File: src/rtl/sat_counter.sv
// sat_counter: saturating up-counter with synchronous clear that still honours a same-cycle increment
module sat_counter #(
  parameter int WIDTH = 16
) (
  input  logic             clk,
  input  logic             rst,
  input  logic             inc,
  input  logic             clr,
  output logic [WIDTH-1:0] count
);
  logic [WIDTH-1:0] count_q, count_d;
  always_comb count_d = clr ? WIDTH'(inc) : (inc && !(&count_q)) ? count_q + WIDTH'(1) : count_q;
  always_ff @(posedge clk) begin
    if (rst) count_q <= '0;
    else     count_q <= count_d;
  end
  assign count = count_q;
endmodule

File: config.mk
export PLATFORM = asap7
export DESIGN_NAME = sat_counter
export DESIGN_NICKNAME = d
export VERILOG_FILES = /design/src/rtl/sat_counter.sv
export SDC_FILE = /design/constraint.sdc
export NUM_CORES = 1
export LEC_CHECK = 0
export BUFFER_PORTS_ARGS = -buffer_cell BUFx2_ASAP7_75t_R
export CORE_ASPECT_RATIO = 1.75
export CORE_UTILIZATION = 35
export CORNER = WC
export CTS_CLUSTER_SIZE = 40
export DETAILED_ROUTE_END_ITERATION = 10
export GPL_TIMING_DRIVEN = 0
export SYNTH_ARGS = -nofsm -noshare
export SYNTH_HDL_FRONTEND = slang
export SYNTH_SLANG_ARGS = --single-unit
File: constraint.sdc
# times in ps, capacitances in fF
create_clock -name clk -period 420 [get_ports clk]
set_clock_uncertainty 5 [all_clocks]
set_input_delay 84 -clock clk [delete_from_list [all_inputs] [get_ports clk]]
set_output_delay 84 -clock clk [all_outputs]
set_load 3 [all_outputs]
## After elaboration in Yosys (flattened, before gate mapping)

Cells that the tools add are included.

| word-level totals | value |
|---|---|
| flip-flop bits (word level) | 16 |
| bits in latches | 0 |
| bits in writable memories | 0 |
| ROM bits | 0 |
| input port bits | 4 |
| output and inout bits | 16 |
| word-level logic and storage cells | 10 |
| memories | 0 |

| cells by class | value |
|---|---|
| $add $sub $neg | 1 |
| multipliers | 0 |
| divide/modulo/power cells | 0 |
| order comparisons | 0 |
| equal/unequal tests | 0 |
| shifts and indexed selects | 0 |
| muxes and demuxes | 2 |
| bitwise operators | 0 |
| reductions and logical operators | 5 |

Operator list:

| kind | number |
|---|---|
| $add A16 B1 Y16 const B | 1 |
| $reduce_and A16 Y1 | 1 |
| $mux W1 | 2 |
| $reduce_bool A2 Y1 | 1 |
| $reduce_or A2 Y1 | 1 |
| $logic_and A1 B1 Y1 | 1 |
| $logic_not A1 Y1 | 1 |

## Longest topological paths before layout

Gate-level depths: netlist (run 1).

| depth | value |
|---|---|
| word-level depth | 5 |
| depth in mapped cells | 6 |
| depth with buffers taken out | 4 |

## Least setup slack after synthesis (run 1)

No wires, ideal clock.

| timing | value |
|---|---|
| path type | register to register |
| start point | reg count_q[9], in the netlist count[9] |
| end point | reg count_q[3], in the netlist count[3] |
| library setup time | 7.9 ps |
| arrival time | 390.3 ps |
| data required time | 407.1 ps |
| path slack | 16.7 ps |
| stages on the path, launching flop included | 7 |
| buffers on the path | 2 |
| clock period less this slack | 403.3 ps |
| cell sequence | DFFHQNx1 OR4x2 OR4x1 BUFx6f AO31x2 OA211x2 BUFx6f |

| on the way | value |
|---|---|
| word-level cells in the longest chain between the ends | 3 |

Ends and longest elaborated chain:

| element | RTL line | text |
|---|---|---|
| start: declaration | 11 | `logic [WIDTH-1:0] count_q, count_d;` |
| start signal: assignment | 15 | `else count_q <= count_d;` |
| $reduce_and A16 Y1 | 12 | `always_comb count_d = clr ? WIDTH'(inc) : (inc && !(&count_q)) ? count_q + WIDTH'(1) : count_q;` |
| $logic_not A1 Y1 | 12 |  |
| $logic_and A1 B1 Y1 | 12 |  |

No other way between the ends.
A chain may end at the register's enable or synchronous reset.

## Worst setup path in the final report (run 1)

| timing | value |
|---|---|
| start point | reg count_q[0], in the netlist count[0] |
| end point | reg count_q[3], in the netlist count[3] |

| on the way | value |
|---|---|
| word-level cells in the longest chain between the ends | 3 |
| elaborated cells between the ends (all ways) | 4 |
| classes of those cells | add/sub: 1; reduce/logical: 3 |

Ends and longest elaborated chain:

| element |
|---|
| parallel branches: the longest is 3 deep, another holds $add A16 B1 Y16 |

Several ways; the timed one is not identified.

==> metrics.md, run 1 <==
| Metric | Value |
|---|---|
| Max Freq | 2.44 GHz |
| Total grt overflow | 0 |
| Peak supply drop | 1.04 mV |
| Cts bufs inserted | 3 |
| Cells after synthesis | 112 |
| R2R depth | 6 |
| DR vias/cell | 5.25 |
| Chip Width | 6.68 µm |
| Post-synthesis sequential area ratio | 34.7% |
| Placed Area | 16.6 µm² |
| Post-layout minimum cycle time | 409 ps |
| Fin nets | 147 |
| Drt initial violations | 21 |
| HP Class | primary input to flip-flop |
| Total wire length | 271 µm |
| Worst hold margin | 65.2 ps |
| Synthesized flop and latch total | 16 |
| Antenna viol nets, final | 0 |
| M3 usage | 11.6% |
| Most common cell after layout, fill and taps aside | BUFx2 |
| Status | completed |
| Mapped Avg Cell Area | 0.120 µm² |
| N_diodes | 0 |
| WP data arrival | 473 ps |
| TritonCTS clock tree | built |
| Vias in the first global route | 1063 |
| Origin of the critical flop-to-flop path | count[0] |
| GRT M4 Usage | 1.66% |
| Final instance area | 17.3 µm² |
| Sink Count | 16 |
| Largest net degree at the start of global routing | 11 |
| Startpoint Class | flip-flop |
| CP endpoint | count[3] |
| Worst Setup SP | count[0] |
| Req. time, crit path | 484 ps |
| Syn nets | 116 |
| Setup bufs post-CTS | 2 |
| Vias after detailed routing | 1056 |
| Max-cap violations | 0 |
| Worst Hold Depth | 3 |
| Worst skew pair latency | 63 ps |
| Yosys cell types | 23 |
| Area grow syn2layout | 28.7% |
| Die H | 10.2 µm |
| WS Path Type | flip-flop to flip-flop |
| Least-Margin Pin Slew | 103 ps |
| Clk buf depth | 2 |
| Final Slew Violations | 0 |
| Critical Path Fanout Max | 8 |
| Crit path cell chain | OR4x2 -> OR4x1 -> BUFx6f -> AO31x2 -> OA211x2 -> BUFx6f |
| Root Driver | BUFx2 |
| CP Capture Type | flip-flop |
| Share of cells above drive strength 1 | 39.0% |
| Starting density of the core | 35.7% |
| GPL Wtd Cong | 0.529 |
| Global-route wire length before repair | 440 µm |
| CTS clock-pin slew for the worst setup and hold paths | 42 ps |
| Drt pass-1 iters | 2 |
| Setup slack, reg-to-reg | 11 ps |
| Layout Utilization | 46.0% |
| Core area | 37.6 µm² |
| M2 global-route usage | 9.31% |
| Average wire per standard cell | 1.35 µm |
| Reg-to-Reg End | count[3] |
| Htree depth | 1 |
| Worst rel slew slack | 67.9% |
| GRT Overall Usage | 5.12% |
| Post_cts resized | 0 |
| GRT busiest layer | M3 |
| Max incr delay on CP | 100 ps |
| Final period utilization | 97.4% |
| RSZ-0062 raised after global routing | false |
| Hold_buf cts | 0 |
| DR DRC count | 0 |
| Hpwl dp | 217 µm |
| Final Hold Fails | 0 |
| Max reg flops | 16 |
| Rows | 30 |
| CP most frequent cell | BUFx6f |
| Port buffer count | 19 |
| Die footprint | 68.2 µm² |
| Post-Syn Area | 13.4 µm² |
| Pwr Density | 3250 mW/mm² |
| Crit-path slowest cell | DFFHQNx1 |
| Synth warnings | 1 |
| Top-level port count | 20 |
| Most frequent cells in the layout | BUFx2 (33), INVx1 (20), DFFHQNx1 (16) |
| Lkg Pwr | 219 nW |
| Setup violations, final | 0 |
worst max-delay path: cells and delay by family, from the launching register on:
family	cells	cell delay (ps)
buffers and inverters	2	63
and+or+nand+nor	2	161
DFF	1	100
AOI/OAI and AO/OA	2	83
stage by stage:
step / TNS, ps / power [mW] / instances / worst slack [ps]
global route: 0 / 0.0579 / 201 / 2.62
global placement: -0.210 / 0.0409 / 191 / -0.210
CTS: 0 / 0.0562 / 196 / 3.44
floorplan: 0 / 0.0397 / 112 / 16.7
finish: 0 / 0.0563 / 201 / 10.8
detailed placement: -8.80 / 0.0410 / 191 / -3.22
kinds of logic (layout without fill, tap and decap cells):
group	count (synthesis)	count (layout)	synth area share [%]
and+or+nand+nor	48	48	35.6
buffers and inverters	26	55	10.8
AOI/OAI and AO/OA	22	22	18.9
DFF	16	16	34.7
how the worst min path moves through the flow:
stage	start	to	slack, ps
3_5_place_dp	count[5]	count[5]	107
4_1_cts	rst	count[12]	65
3_3_place_gp	count[5]	count[5]	106
6_report	rst	count[12]	65
5_1_grt	rst	count[12]	65
2_1_floorplan	count[5]	count[5]	98
per-layer routing:
metal	share of wire (%)	wire, µm
M2	35	95
M3	55	150
M4	4.4	12
M5	4.8	13
M6	0	0
M7	0	0
power by group:
group | internal (mW) | switching, mW | total (mW)
logic | 0.00176 | 0.00221 | 0.00414
registers | 0.0355 | 0.000201 | 0.0357
clock network | 0.00577 | 0.0107 | 0.0165
total | 0.0430 | 0.0131 | 0.0563
area by class of cell:
class / instances / area, µm²
Buffer: 6 / 0.583
Clock buffer: 3 / 0.219
Fill cell: 232 / 20.3
Inverter: 20 / 0.875
Multi-Input combinational cell: 70 / 7.32
Sequential cell: 16 / 4.67
Tap cell: 60 / 1.75
Timing Repair Buffer: 26 / 1.90
cell usage after synthesis:
cell	n	share of area, %
OR4x1	6	4.6
BUFx2	4	2.2
DFFHQNx1	16	35
AOI21x1	4	3.5
NOR3x1	4	4.8
AND3x1	9	5.9
AND4x1	2	1.5
OR3x1	6	3.9
OR5x1	1	0.87
OR4x2	3	2.6
OAI21x1	2	1.7
AO31x2	2	3.5
AO21x1	8	5.2
OA21x2	2	1.5
AND2x2	4	2.6
OR2x4	1	0.87
BUFx6f	2	2.2
NOR2x1	5	3.3
OA211x2	4	3.5
AND4x2	1	0.87
OR2x2	3	2.0
INVx1	20	6.5
NAND2x1	3	2.0
Power figures use the tool's default switching activity.
==> inputs of run 2 (changes only) <==
--- a/config.mk
+++ b/config.mk
@@ -7,6 +7,7 @@
 export LEC_CHECK = 0
 export BUFFER_PORTS_ARGS = -buffer_cell BUFx2_ASAP7_75t_R
 export CORE_ASPECT_RATIO = 1.75
+export CORE_MARGIN = 0.75
 export CORE_UTILIZATION = 35
 export CORNER = WC
 export CTS_CLUSTER_SIZE = 40
==> constraint.sdc (replaced) <==
# times in ps, capacitances in fF
create_clock -name clk -period 420 [get_ports clk]
set_clock_uncertainty 5 [all_clocks]
set_input_delay 84 -clock clk [delete_from_list [all_inputs] [get_ports clk]]
set_output_delay 84 -clock clk [all_outputs]
set_load 5 [all_outputs]
==> run 2 against run 1 <==
Net effect: sequential share of layout area up 0.11 points; register-to-register slack hardly changed; worst setup slack better by 0.15 ps; core utilization down 0.19 points; cell area shrank 0.42%; clock-buffer cell count did not move; routed wire length down 3.7%; critical path depth unchanged; cell count down 0.50%; first-iteration DRC count down 76%; combinational power grew 1%; maximum frequency barely moved; critical endpoint unchanged.
==> metrics.md, run 2 (same netlist as run 1, synthesis figures left out) <==
| Metric | Value |
|---|---|
| Max reg flops | 16 |
| Crit-path slowest cell | DFFHQNx1 |
| Max-cap violations | 0 |
| Buf+Inv Stages, Crit Path | 2 |
| M3 usage | 12.7% |
| N_diodes | 0 |
| Worst path depth | 6 |
| Origin of the critical flop-to-flop path | count[10] |
| Antenna viol nets, final | 0 |
| Final period utilization | 97.4% |
| Max incr delay on CP | 105 ps |
| Worst rel slew slack | 68.5% |
| Cts bufs inserted | 3 |
| DR DRC count | 0 |
| M2 global-route usage | 10.5% |
| Setup violations, final | 0 |
| HP Class | primary input to flip-flop |
| Sink Count | 16 |
| Core area | 37.6 µm² |
| Critical Path Fanout Max | 8 |
| GRT busiest layer | M3 |
| GPL Wtd Cong | 0.492 |
| HP Start | rst |
| CTS clock-pin slew for the worst setup and hold paths | 43 ps |
| Worst Hold Depth | 3 |
| Port buffer count | 19 |
| Worst skew pair latency | 63 ps |
| Hold_buf cts | 0 |
| Most common cell after layout, fill and taps aside | BUFx2 |
| Final instance area | 17.2 µm² |
| Global-route wire length before repair | 432 µm |
| Vias in the first global route | 1068 |
| Chip Width | 6.18 µm |
| Share of cells above drive strength 1 | 38.6% |
| Crit path cell chain | OR4x2 -> OR4x1 -> BUFx6f -> AO31x2 -> OA211x2 -> BUFx6f |
| Top-level port count | 20 |
| Post-layout minimum cycle time | 409 ps |
| Pwr Density | 3260 mW/mm² |
| GRT M4 Usage | 1.66% |
| GRT Overall Usage | 5.57% |
| Least-Margin Pin Slew | 101 ps |
| CP Capture Type | flip-flop |
| Area grow syn2layout | 28.2% |
| Most frequent cells in the layout | BUFx2 (32), INVx1 (20), DFFHQNx1 (16) |
| Dpl ws | -3.95 ps |
| CP most frequent cell | BUFx6f |
| Status | completed |
| Root Driver | BUFx2 |
| DR vias/cell | 5.28 |
| RSZ-0062 raised after global routing | false |
| Clk buf depth | 2 |
| Setup slack, reg-to-reg | 11 ps |
| Final Slew Violations | 0 |
| Drt pass-1 iters | 2 |
| Req. time, crit path | 479 ps |
| Starting density of the core | 35.7% |
| Vias after detailed routing | 1056 |
| Total wire length | 261 µm |
| Fin nets | 146 |
| Peak supply drop | 1.36 mV |
| Htree depth | 1 |
| WP data arrival | 468 ps |
| Worst Hold End | count[12] |
| R2R depth | 6 |
| Startpoint Class | flip-flop |
| Total grt overflow | 0 |
| Lkg Pwr | 218 nW |
| Rows | 30 |
| Final Hold Fails | 0 |
| WS Path Type | flip-flop to flip-flop |
| Hpwl dp | 203 µm |
| Max Freq | 2.44 GHz |
| Total chip power | 56.3 µW |
| Average wire per standard cell | 1.31 µm |
| Reg-to-Reg End | count[3] |
| Setup ws final | 10.9 ps |
| TritonCTS clock tree | built |
| Drt initial violations | 5 |
| Fillers | 217 |
| Die footprint | 60.0 µm² |
| Die H | 9.70 µm |
| Worst hold margin | 69.4 ps |
| Placed Area | 16.6 µm² |
| Cell family with most CP delay | simple AND/OR/NAND/NOR gates |
| Largest net degree at the start of global routing | 11 |
## run 2: cell types whose count changed in the layout (fill, tap and decap cells not counted)
cell / previous run / this run
BUFx2: 33 / 32
## run 2: how the worst max path moves through the flow
stage / start / end
4_1_cts: count[0] / count[3]
6_report: count[10] / count[3]
5_1_grt: count[10] / count[0]
3_3_place_gp: count[9] / count[3]
2_1_floorplan: count[9] / count[3]
3_5_place_dp: count[9] / count[3]
## run 2: final cells by class
| type | instances | area (µm²) | share of cell area [%] |
|---|---|---|---|
| buffer | 6 | 0.583 | 3.38 |
| clock buffer | 3 | 0.219 | 1.27 |
| inverter | 20 | 0.875 | 5.08 |
| timing repair buffer | 25 | 1.82 | 10.6 |
| sequential | 16 | 4.67 | 27.1 |
| tap | 60 | 1.75 | 10.2 |
| multi-input combinational | 70 | 7.32 | 42.5 |
## run 2: metrics by stage
| step | utilization, % | setup TNS [ps] | cells |
|---|---|---|---|
| floorplan | - | 0 | 112 |
| global placement | 44.1 | 0 | 191 |
| detailed placement | 44.1 | -10.8 | 191 |
| CTS | 45.0 | 0 | 196 |
| global route | 45.8 | 0 | 200 |
| finish | 45.8 | 0 | 200 |
## run 2: repair_timing
action,CTS,global route
resized for setup,0,0
setup buffers,2,4
endpoints found under the setup margin,3,3
pin swaps,0,2
## run 2: tightest hold or removal path: stages
cell and delay, ps:
BUFx2 23, OR2x2 39, AOI21x1 16
## run 2: metal layers
metal | part of all wire (%) | vias up | wire, µm
M1 | - | 440 | -
M2 | 34 | 564 | 90
M3 | 56 | 41 | 147
M4 | 6.5 | 11 | 17
M5 | 2.3 | 0 | 6
M6 | 0 | 0 | 0
M7 | 0 | - | 0
## run 2: report_power, final
group	total, mW	internal, mW	switching [mW]
registers	0.0357	0.0355	0.000201
clock network	0.0163	0.00577	0.0106
logic	0.00419	0.00164	0.00238
